[config.mk]
export PLATFORM = ihp-sg13g2
export DESIGN_NAME = register_file
export DESIGN_NICKNAME = d
export VERILOG_FILES = /design/src/rtl/mips_pkg.sv /design/src/rtl/register_file.sv
export SDC_FILE = /design/constraint.sdc
export NUM_CORES = 2
export LEC_CHECK = 0
export CAP_MARGIN = 5
export CORE_MARGIN = 20
export CORE_UTILIZATION = 41
export CTS_CLUSTER_SIZE = 5
export DETAILED_ROUTE_END_ITERATION = 8
export DONT_BUFFER_PORTS = 1
export GPL_TIMING_DRIVEN = 0
export PLACE_DENSITY = 0.67
export SLEW_MARGIN = 10
export SYNTH_ARGS = -nofsm -noshare
export SYNTH_HDL_FRONTEND = slang
export SYNTH_SLANG_ARGS = --single-unit
export TNS_END_PERCENT = 30
[constraint.sdc]
create_clock -name clk -period 0.9 [get_ports clk]
set_input_delay 0 -clock clk [delete_from_list [all_inputs] [get_ports clk]]
set_output_delay 0 -clock clk [all_outputs]
set_load 0.05 [all_outputs]
[src/rtl/mips_pkg.sv]
// Shared MIPS core constants and basic datapath types.
package mips_pkg;

   localparam int unsigned DATA_W     = 32;
   localparam int unsigned REG_ADDR_W = 5;
   localparam int unsigned NUM_REGS   = 2 ** REG_ADDR_W;

   typedef logic [REG_ADDR_W-1:0] reg_addr_t;
   typedef logic [DATA_W-1:0]     word_t;

endpackage

[src/rtl/register_file.sv]
// 2R/1W general-purpose register file: combinational reads with optional
// write-through bypass, synchronous write and synchronous clear.
module register_file #(
   parameter int unsigned DATA_W    = mips_pkg::DATA_W,
   parameter int unsigned ADDR_W    = mips_pkg::REG_ADDR_W,
   parameter bit          R0_ZERO   = 1'b0,
   parameter bit          WR_BYPASS = 1'b1
) (
   input  logic              clk,
   input  logic              rst,
   input  logic [ADDR_W-1:0] ra1,
   input  logic [ADDR_W-1:0] ra2,
   output logic [DATA_W-1:0] rd1,
   output logic [DATA_W-1:0] rd2,
   input  logic [ADDR_W-1:0] wa,
   input  logic [DATA_W-1:0] wd,
   input  logic              regwrite
);

   localparam int unsigned DEPTH = 2 ** ADDR_W;

   logic [DATA_W-1:0] r_mem [DEPTH];
   logic              w_wr_en;
   logic              w_wr_keep;

   // A write only lands when not in reset and not targeting a hardwired $zero.
   assign w_wr_keep = !(R0_ZERO && (wa == '0));
   assign w_wr_en   = regwrite && !rst && w_wr_keep;

   always_ff @(posedge clk) begin
      if (rst) begin
         for (int unsigned i = 0; i < DEPTH; i++) begin
            r_mem[i] <= '0;
         end
      end else if (w_wr_en) begin
         r_mem[wa] <= wd;
      end
   end

   // Read mux: $zero override first, then same-cycle forward, then storage.
   function automatic logic [DATA_W-1:0] f_read(
      input logic [ADDR_W-1:0] ra,
      input logic [DATA_W-1:0] stored,
      input logic              fwd_en,
      input logic [ADDR_W-1:0] fwd_addr,
      input logic [DATA_W-1:0] fwd_data
   );
      logic [DATA_W-1:0] v;
      v = stored;
      if (R0_ZERO && (ra == '0)) begin
         v = '0;
      end else if (WR_BYPASS && fwd_en && (ra == fwd_addr)) begin
         v = fwd_data;
      end
      return v;
   endfunction

   logic w_fwd_en;
   assign w_fwd_en = regwrite && !rst;

   always_comb begin
      rd1 = f_read(ra1, r_mem[ra1], w_fwd_en, wa, wd);
      rd2 = f_read(ra2, r_mem[ra2], w_fwd_en, wa, wd);
   end

endmodule

[ihp-sg13g2_excerpts/config.mk]
# From ihp-sg13g2/config.mk (excerpt)
# A value set with ?= is a default, which the design's own settings replace.
export DONT_USE_CELLS += \
sg13g2_lgcp_1 \
sg13g2_sighold \
sg13g2_slgcp_1 \
sg13g2_dfrbp_2
export IO_PLACER_V ?= Metal2
export IO_PLACER_H ?= Metal3
export MIN_ROUTING_LAYER    ?= Metal2
export MAX_ROUTING_LAYER    ?= Metal5
[ihp-sg13g2_excerpts/tech.lef]
# From ihp-sg13g2/lef/sg13g2_tech.lef (excerpt)
LAYER Metal2
  TYPE ROUTING ;
  DIRECTION VERTICAL ;
  PITCH 0.48 ;
  WIDTH 0.20 ;
END Metal2
LAYER Metal3
  TYPE ROUTING ;
  DIRECTION HORIZONTAL ;
  PITCH 0.42 ;
  WIDTH 0.20 ;
END Metal3
LAYER Metal4
  TYPE ROUTING ;
  DIRECTION VERTICAL ;
  PITCH 0.48 ;
  WIDTH 0.20 ;
END Metal4
LAYER Metal5
  TYPE ROUTING ;
  DIRECTION HORIZONTAL ;
  PITCH 0.42 ;
  WIDTH 0.20 ;
END Metal5
# From ihp-sg13g2/lef/sg13g2_stdcell.lef (excerpt)
SITE CoreSite
  CLASS CORE ;
  SIZE 0.48 BY 3.78 ;
END CoreSite
[ihp-sg13g2_excerpts/setRC.tcl]
# From ihp-sg13g2/setRC.tcl (excerpt)
# Resistance in kohm and capacitance in pF, per um of wire. Final timing uses extracted values instead.
set_layer_rc -layer Metal2 -resistance 2.53519E-03 -capacitance 1.69121E-04
set_layer_rc -layer Metal3 -resistance 1.54329E-03 -capacitance 1.82832E-04
set_layer_rc -layer Metal4 -resistance 6.31424E-04 -capacitance 1.66454E-04
set_layer_rc -layer Metal5 -resistance 6.84051E-04 -capacitance 8.57431E-05
set_wire_rc -signal -resistance 2.07259E-03 -capacitance 1.73072E-04
set_wire_rc -clock -resistance 2.48603E-03 -capacitance 1.44812E-04
[ihp-sg13g2_excerpts/cells.lib]
/* Parts of the Liberty data used for synthesis and timing (excerpt, values as in the source). It
   holds, for a selection of cell families, the type with the most instances after synthesis. Some
   cells of the worst setup path after layout are included. Some of that path's arcs have their
   delay table, in full. The other tables are samples, cut to their first index points. Everything
   else is left out. */
/* ihp-sg13g2/lib/sg13g2_stdcell_typ_1p20V_25C.lib */
library (sg13g2_stdcell_typ_1p20V_25C) {
  delay_model : table_lookup;
  capacitive_load_unit (1,pf);
  leakage_power_unit : "1pW";
  time_unit : "1ns";
  voltage_unit : "1V";
  nom_temperature : 25;
  nom_voltage : 1.2;
  operating_conditions (sg13g2_stdcell_typ_1p20V_25C) {
    process : 1;
    temperature : 25;
    voltage : 1.2;
  }
  power_lut_template (POWER_7x7ds1) {
    variable_1 : input_transition_time;
    variable_2 : total_output_net_capacitance;
  }
  lu_table_template (TIMING_DELAY_7x7ds1) {
    variable_1 : input_net_transition;
    variable_2 : total_output_net_capacitance;
  }
  power_lut_template (passive_POWER_7x1ds1) {
    variable_1 : input_transition_time;
  }
  cell (sg13g2_buf_4) {
    area : 14.5152;
    pin (X) {
      direction : "output";
      function : "A";
      timing () {
        related_pin : "A";
        timing_sense : positive_unate;
        timing_type : combinational;
        cell_rise (TIMING_DELAY_7x7ds1) {
          index_1 ("0.0186, 0.0966, 0.174, 0.3294, 0.6408, 1.263, 2.5074");
          index_2 ("0.001, 0.0936, 0.156, 0.2592, 0.432, 0.72, 1.2");
          values ( \
            "0.0708627, 0.146472, 0.190494, 0.262318, 0.382614, 0.582578, 0.915767", \
            "0.112562, 0.189354, 0.233147, 0.305124, 0.425221, 0.625319, 0.958699", \
            "0.142069, 0.221334, 0.264958, 0.336668, 0.456993, 0.657009, 0.989728", \
            "0.186016, 0.270647, 0.313167, 0.384914, 0.504516, 0.704125, 1.03711", \
            "0.250398, 0.343617, 0.387176, 0.458528, 0.576566, 0.774763, 1.10751", \
            "0.343592, 0.452729, 0.497676, 0.567669, 0.685707, 0.882699, 1.21466", \
            "0.476174, 0.609273, 0.659483, 0.731131, 0.84833, 1.04444, 1.3752" \
          );
        }
      }
    }
    pin (A) {
      direction : "input";
      capacitance : 0.00370215;
    }
  }
  cell (sg13g2_dfrbpq_1) {
    area : 48.9888;
    cell_leakage_power : 510.516;
    pin (Q) {
      direction : "output";
      function : "IQ";
    }
    pin (CLK) {
      direction : "input";
      capacitance : 0.00276968;
      internal_power () {
        rise_power (passive_POWER_7x1ds1) {
          index_1 ("0.0186, 0.0966, 0.174");
          values ( \
            "0.0110468, 0.0106605, 0.0106869" \
          );
        }
      }
    }
    pin (D) {
      direction : "input";
      capacitance : 0.00141962;
    }
    pin (RESET_B) {
      direction : "input";
      capacitance : 0.00508666;
    }
    ff (IQ,IQN) {
      clear : "RESET_B'";
      clocked_on : "CLK";
      next_state : "D";
    }
  }
  cell (sg13g2_mux4_1) {
    area : 38.1024;
    cell_leakage_power : 464.975;
    pin (X) {
      direction : "output";
      function : "(A0*(!S0*!S1))+(A1*(S0*!S1))+(A2*(!S0*S1))+(A3*(S0*S1))";
      internal_power () {
        related_pin : "S1";
        rise_power (POWER_7x7ds1) {
          index_1 ("0.0186, 0.0966, 0.174");
          index_2 ("0.001, 0.0234");
          values ( \
            "0.00743647, 0.00773567", \
            "0.00772987, 0.00809227", \
            "0.00800182, 0.00827592" \
          );
        }
      }
    }
    pin (A0) {
      direction : "input";
      capacitance : 0.0027824;
    }
    pin (A1) {
      direction : "input";
      capacitance : 0.00275974;
    }
    pin (A2) {
      direction : "input";
      capacitance : 0.00278105;
    }
    pin (A3) {
      direction : "input";
      capacitance : 0.00284281;
    }
    pin (S0) {
      direction : "input";
      capacitance : 0.00824878;
    }
    pin (S1) {
      direction : "input";
      capacitance : 0.00501805;
    }
  }
  cell (sg13g2_nand2b_1) {
    area : 9.072;
    cell_leakage_power : 128.618;
    pin (Y) {
      direction : "output";
      function : "!(!A_N*B)";
    }
    pin (A_N) {
      direction : "input";
      capacitance : 0.00224218;
    }
    pin (B) {
      direction : "input";
      capacitance : 0.00302537;
    }
  }
  cell (sg13g2_nand3_1) {
    area : 9.072;
    pin (Y) {
      direction : "output";
      function : "!(A*B*C)";
      timing () {
        related_pin : "C";
        timing_sense : negative_unate;
        timing_type : combinational;
        cell_fall (TIMING_DELAY_7x7ds1) {
          index_1 ("0.0186, 0.0966, 0.174, 0.3294, 0.6408, 1.263, 2.5074");
          index_2 ("0.001, 0.0234, 0.039, 0.0648, 0.108, 0.18, 0.3");
          values ( \
            "0.0571511, 0.192513, 0.285443, 0.439264, 0.696317, 1.12471, 1.839", \
            "0.0828929, 0.223763, 0.317191, 0.471129, 0.728545, 1.15743, 1.87152", \
            "0.099889, 0.250183, 0.344842, 0.499122, 0.756678, 1.18554, 1.8998", \
            "0.123249, 0.295429, 0.395541, 0.55316, 0.811579, 1.24064, 1.95658", \
            "0.153729, 0.37037, 0.482429, 0.65214, 0.919915, 1.35218, 2.06685", \
            "0.191117, 0.4857, 0.621321, 0.817591, 1.11162, 1.56554, 2.29138", \
            "0.248953, 0.650458, 0.832689, 1.07665, 1.42319, 1.93123, 2.70611" \
          );
        }
      }
    }
    pin (A) {
      direction : "input";
      capacitance : 0.00287977;
    }
    pin (B) {
      direction : "input";
      capacitance : 0.00300949;
    }
    pin (C) {
      direction : "input";
      capacitance : 0.00297917;
    }
  }
  cell (sg13g2_o21ai_1) {
    area : 9.072;
    cell_leakage_power : 126.64;
    pin (Y) {
      direction : "output";
      function : "!((A1+A2)*B1)";
    }
    pin (A1) {
      direction : "input";
      capacitance : 0.00337155;
    }
    pin (A2) {
      direction : "input";
      capacitance : 0.0033406;
    }
    pin (B1) {
      direction : "input";
      capacitance : 0.00320963;
    }
  }
}
# [Cells and area after synthesis, for the excerpt's cell types]
[synth_cell_usage] lib_cell="o21ai_1" n=1135 area_um2=10296.7
[synth_cell_usage] lib_cell="nand2b_1" n=1050 area_um2=9525.6
[synth_cell_usage] lib_cell="dfrbpq_1" n=1024 area_um2=50164.5
[synth_cell_usage] lib_cell="mux4_1" n=504 area_um2=19203.6
[synth_cell_usage] lib_cell="buf_4" n=161 area_um2=2336.9
[synth_cell_usage] lib_cell="nand3_1" n=51 area_um2=462.7
[synth_cell_usage] lib_cell="other types (32)" n=2137 area_um2=22163.2
[synth_cell_usage] lib_cell="all cells" n=6062 area_um2=114153.3

# [Worst setup path after layout, arc by arc]
# Loads are pin plus wire capacitance. Wire resistance can move a delay away from a plain table lookup.
[layout_path_start] path_kind="input to output" input_arrival_ns=0.0000
[layout_path_arcs] lib_cell="buf_8" pins="A to X" edges="rise to rise" input_wire_delay_ns=0.0001 input_slew_ns=0.0002 fanout=7 load_pF=0.1196 cell_delay_ns=0.0870 t_out_ns=0.0871
[layout_path_arcs] lib_cell="buf_8" pins="A to X" edges="rise to rise" input_wire_delay_ns=0.0067 input_slew_ns=0.0728 fanout=3 load_pF=0.0760 cell_delay_ns=0.1092 t_out_ns=0.2030
[layout_path_arcs] lib_cell="buf_4" pins="A to X" edges="rise to rise" input_wire_delay_ns=0.0019 input_slew_ns=0.0515 fanout=8 load_pF=0.1499 cell_delay_ns=0.1958 t_out_ns=0.4007
[layout_path_arcs] lib_cell="buf_4" pins="A to X" edges="rise to rise" input_wire_delay_ns=0.0170 input_slew_ns=0.1644 fanout=3 load_pF=0.0686 cell_delay_ns=0.1939 t_out_ns=0.6116
[layout_path_arcs] lib_cell="buf_8" pins="A to X" edges="rise to rise" input_wire_delay_ns=0.0014 input_slew_ns=0.0868 fanout=8 load_pF=0.1451 cell_delay_ns=0.1379 t_out_ns=0.7509
[layout_path_arcs] lib_cell="mux4_1" pins="S1 to X" edges="rise to fall" input_wire_delay_ns=0.0163 input_slew_ns=0.0919 fanout=1 load_pF=0.0253 cell_delay_ns=0.2232 t_out_ns=0.9904
[layout_path_arcs] lib_cell="a22oi_1" pins="B2 to Y" edges="fall to rise" input_wire_delay_ns=0.0010 input_slew_ns=0.1039 fanout=1 load_pF=0.0518 cell_delay_ns=0.3820 t_out_ns=1.3734
[layout_path_arcs] lib_cell="nand3_1" pins="A to Y" edges="rise to fall" input_wire_delay_ns=0.0044 input_slew_ns=0.4556 fanout=1 load_pF=0.0038 cell_delay_ns=0.1497 t_out_ns=1.5274
[layout_path_arcs] lib_cell="nand3_1" pins="C to Y" edges="fall to rise" input_wire_delay_ns=0.0000 input_slew_ns=0.1193 fanout=1 load_pF=0.0243 cell_delay_ns=0.1525 t_out_ns=1.6800
[layout_path_arcs] lib_cell="nand3_1" pins="C to Y" edges="rise to fall" input_wire_delay_ns=0.0008 input_slew_ns=0.1364 fanout=1 load_pF=0.0863 cell_delay_ns=0.6082 t_out_ns=2.2890
[layout_capture] t_arrival_ns=2.2971 required_time_ns=0.9000 path_slack_ns=-1.3971

==> out/metrics.cfg <==
[sta]
worst_pin_slew_ns = 0.998
rsz0062_at_grt = yes
hold_viol = 0
max_freq_mhz = 435
period_minus_slack_ns = 2.30
slew_headroom = 0.602
setup_violations = 907
setup_slack_ns = -1.40
drv_fanout = 1
finalClockSkew_ns = 0
drv_slew = 0
final.period_utilization = 2.55

[clock_network]
clk_pin_slew_ns = 0.02
clock_path_buffers = 4
cts_buffers = 254
clock_latency_ns = 0.45
cts_root_buf = buf_16
htreeDepth = 5
cts_sinks = 1024
cts_tree = built

[critical_path]
critical_path.max_stage_delay_ns = 0.61
ff2ff_path_depth = 3
crit_path_end_kind = primary output
path_class = input port to primary output
crit_required_ns = 0.90
cp_cell_sequence = buf_8 > buf_8 > buf_4 > buf_4 > buf_8 > mux4_1 > a22oi_1 > nand3_1 > nand3_1 > nand3_1
reg2reg_slack_ns = 0.21
arrival_ns = 2.30
r2r-start = r_mem[12][30]$_SDFFCE_PN0P_
path_max_fanout = 8
crit_start = ra2[0]
worstSetupEndpoint = rd2[7]
critPathLaunchType = input port
r2r-end = r_mem[12][30]$_SDFFCE_PN0P_
cp_slowest_cell = nand3_1

[power]
power_mw = 136
p_leak_nw = 9320
cellPowerDensity_mw_per_mm2 = 943
peakVddDrop_mv = 36.6

[drt]
vias_per_cell = 7.68
dr_wl_metal3_mm = 214
metal2_length_mm = 177
drt_iter0_drc = 8688
wl_per_cell_um = 61.3
ant_nets = 0
drt-total-wl_mm = 497
dr_total_vias = 62400
drc_errors = 0
routed-wl-metal4_mm = 87.2
dr.pass1.iters = 5

[global_routing]
grt_pass1_wl_mm = 633
antenna_found_initial = 9
overflow = 0
grt_max_degree = 17
grt_use_total = 0.192
grt_pass1_vias = 56000

[outcome]
violations = fanout limit, setup timing
status = finished with violations

[layout]
fill_cells = 14600
areaGrowthSynthToFinish_pct = 26.7
layout_common_cells = 1,135 x o21ai_1, 1,050 x nand2b_1, 1,042 x nand2_1
reg_top3 = r_mem x1024
drive_gt1_frac = 0.188
utilization = 0.526
regMostFlops = r_mem
mostFrequentLayoutCell = o21ai_1
nNetsFinal = 8150
largest_register_ffs = 1024
stdcell_count = 8120

[placement]
gp_congestion = 0.645
port_buffers = 0
dp_cells = 7680
dpl.hpwl_mm = 400
post-place-ws_ns = -2.78

[floorplan]
ioPinCount = 114
die_h_um = 568
fp-row-count = 138
die_w_um = 568
nWellTaps = 0
start_util = 0.415
coreArea_mm2 = 0.275
die_area_mm2 = 0.322

[synth]
synth_warnings = 1
postSynthRegisterBits = 1024
netlist_area_mm2 = 0.114
synthFlopType = dfrbpq_1
avgSynthCellArea_um2 = 18.8
yosysSeqAreaShare = 0.439
netlist-cell-type-count = 38
synthCells = 6062

[hold_path]
hold_class = input port to register

[flow_run]
drv_cap = 0

## cell usage after synthesis (all sizes together), types with 2 or more instances
library cell,instances,share of area
o21ai,1135,0.090
nand2,1068,0.069
nand2b,1053,0.084
dfrbpq,1024,0.44
buf,699,0.092
mux4,504,0.17
mux2,106,0.017
or2,92,0.0073
a22oi,87,0.0083
nor2,62,0.0041
nand3,51,0.0041
nor4,35,0.0037
nand3b,26,0.0029
nor2b,21,0.0018
nand4,19,0.0018
nor3,17,0.0015
inv,13,0.00062
and2,12,0.00095
a21oi,10,0.00079
a221oi,6,0.00076
xnor2,5,0.00064
xor2,5,0.00064
or3,3,0.00033
or4,3,0.00038
a21o,2,0.00022
and4,2,0.00025
## power breakdown
group          internal, mW  switching [mW]
sequential             62.2           0.189
clock                  43.0            18.6
combinational          5.42            7.07
## worst min path at each step
stage               slack, ns  depth (start not counted)     start                    endpoint
finish                   0.11                          7     wa[2]   r_mem[1][1]$_SDFFCE_PN0P_
detailed placement       0.30                          3    wd[31]  r_mem[1][31]$_SDFFCE_PN0P_
global route           -0.007                          7     wa[2]   r_mem[1][1]$_SDFFCE_PN0P_
CTS                  0.000002                          7  regwrite  r_mem[15][1]$_SDFFCE_PN0P_
global placement         0.29                          3    wd[31]  r_mem[3][31]$_SDFFCE_PN0P_
floorplan                0.20                          3    wd[19]  r_mem[3][19]$_SDFFCE_PN0P_
## final cells by class
cell class                      count  area, µm²  share of cell area
Antenna cell                        8       43.5            0.000301
Buffer                            698      11400              0.0790
Clock buffer                      267      12100              0.0837
Clock inverter                      1       5.44           0.0000376
Inverter                           13       81.6            0.000564
Multi-Input combinational cell   4325      54000               0.373
Sequential cell                  1024      50600               0.350
Tie cell                         1024       7430              0.0514
Timing Repair Buffer              760       9040              0.0625
## cells by family (layout without fill, tap and decap cells)
logic type      Yosys count  after routing  share of synthesized area
compound gates         1240           1240                      0.100
xor+xnor                 10             10                    0.00127
buf+inv                 712           1739                     0.0923
flops                  1024           1024                      0.439
mux                     610            610                      0.185
other cells               1           1032                  0.0000636
simple gates           2465           2465                      0.182
## through the flow
| step | TNS (ns) | area (µm²) | hold WS [ns] |
|---|---|---|---|
| after floorplan | -5.39 | 122000 | 0.204 |
| after global placement | -331.47 | 122000 | 0.291 |
| after detailed placement | -1096.80 | 127000 | 0.300 |
| after CTS | -115.31 | 144000 | 0.00000161 |
| after global routing | -67.18 | 145000 | -0.00738 |
| final | -112.72 | 145000 | 0.106 |
## worst max-delay path, delay by kind of cell
family	cells	cell delay [ns]
AOI/OAI and AO/OA	1	0.38
buffers and inverters	5	0.73
muxes	1	0.22
and+or+nand+nor	3	0.91
## per-layer routing
layer / share of wire / up-vias / GRT usage
Metal5: 0.038 / - / 0.0196
Metal4: 0.18 / 868 / 0.0744
Metal3: 0.43 / 6275 / 0.306
Metal2: 0.36 / 29700 / 0.379
Metal1: - / 25600 / -
## what timing repair did
action / in CTS / in global routing
pin swaps: 144 / 84
endpoints found under the setup margin: 1073 / 851
endpoints found under the hold margin: 276 / 4
hold buffers: 75 / 3
setup buffers: 70 / 20
resized for setup: 795 / 290
cloned: 0 / 0
(Power assumes the default switching activity.)
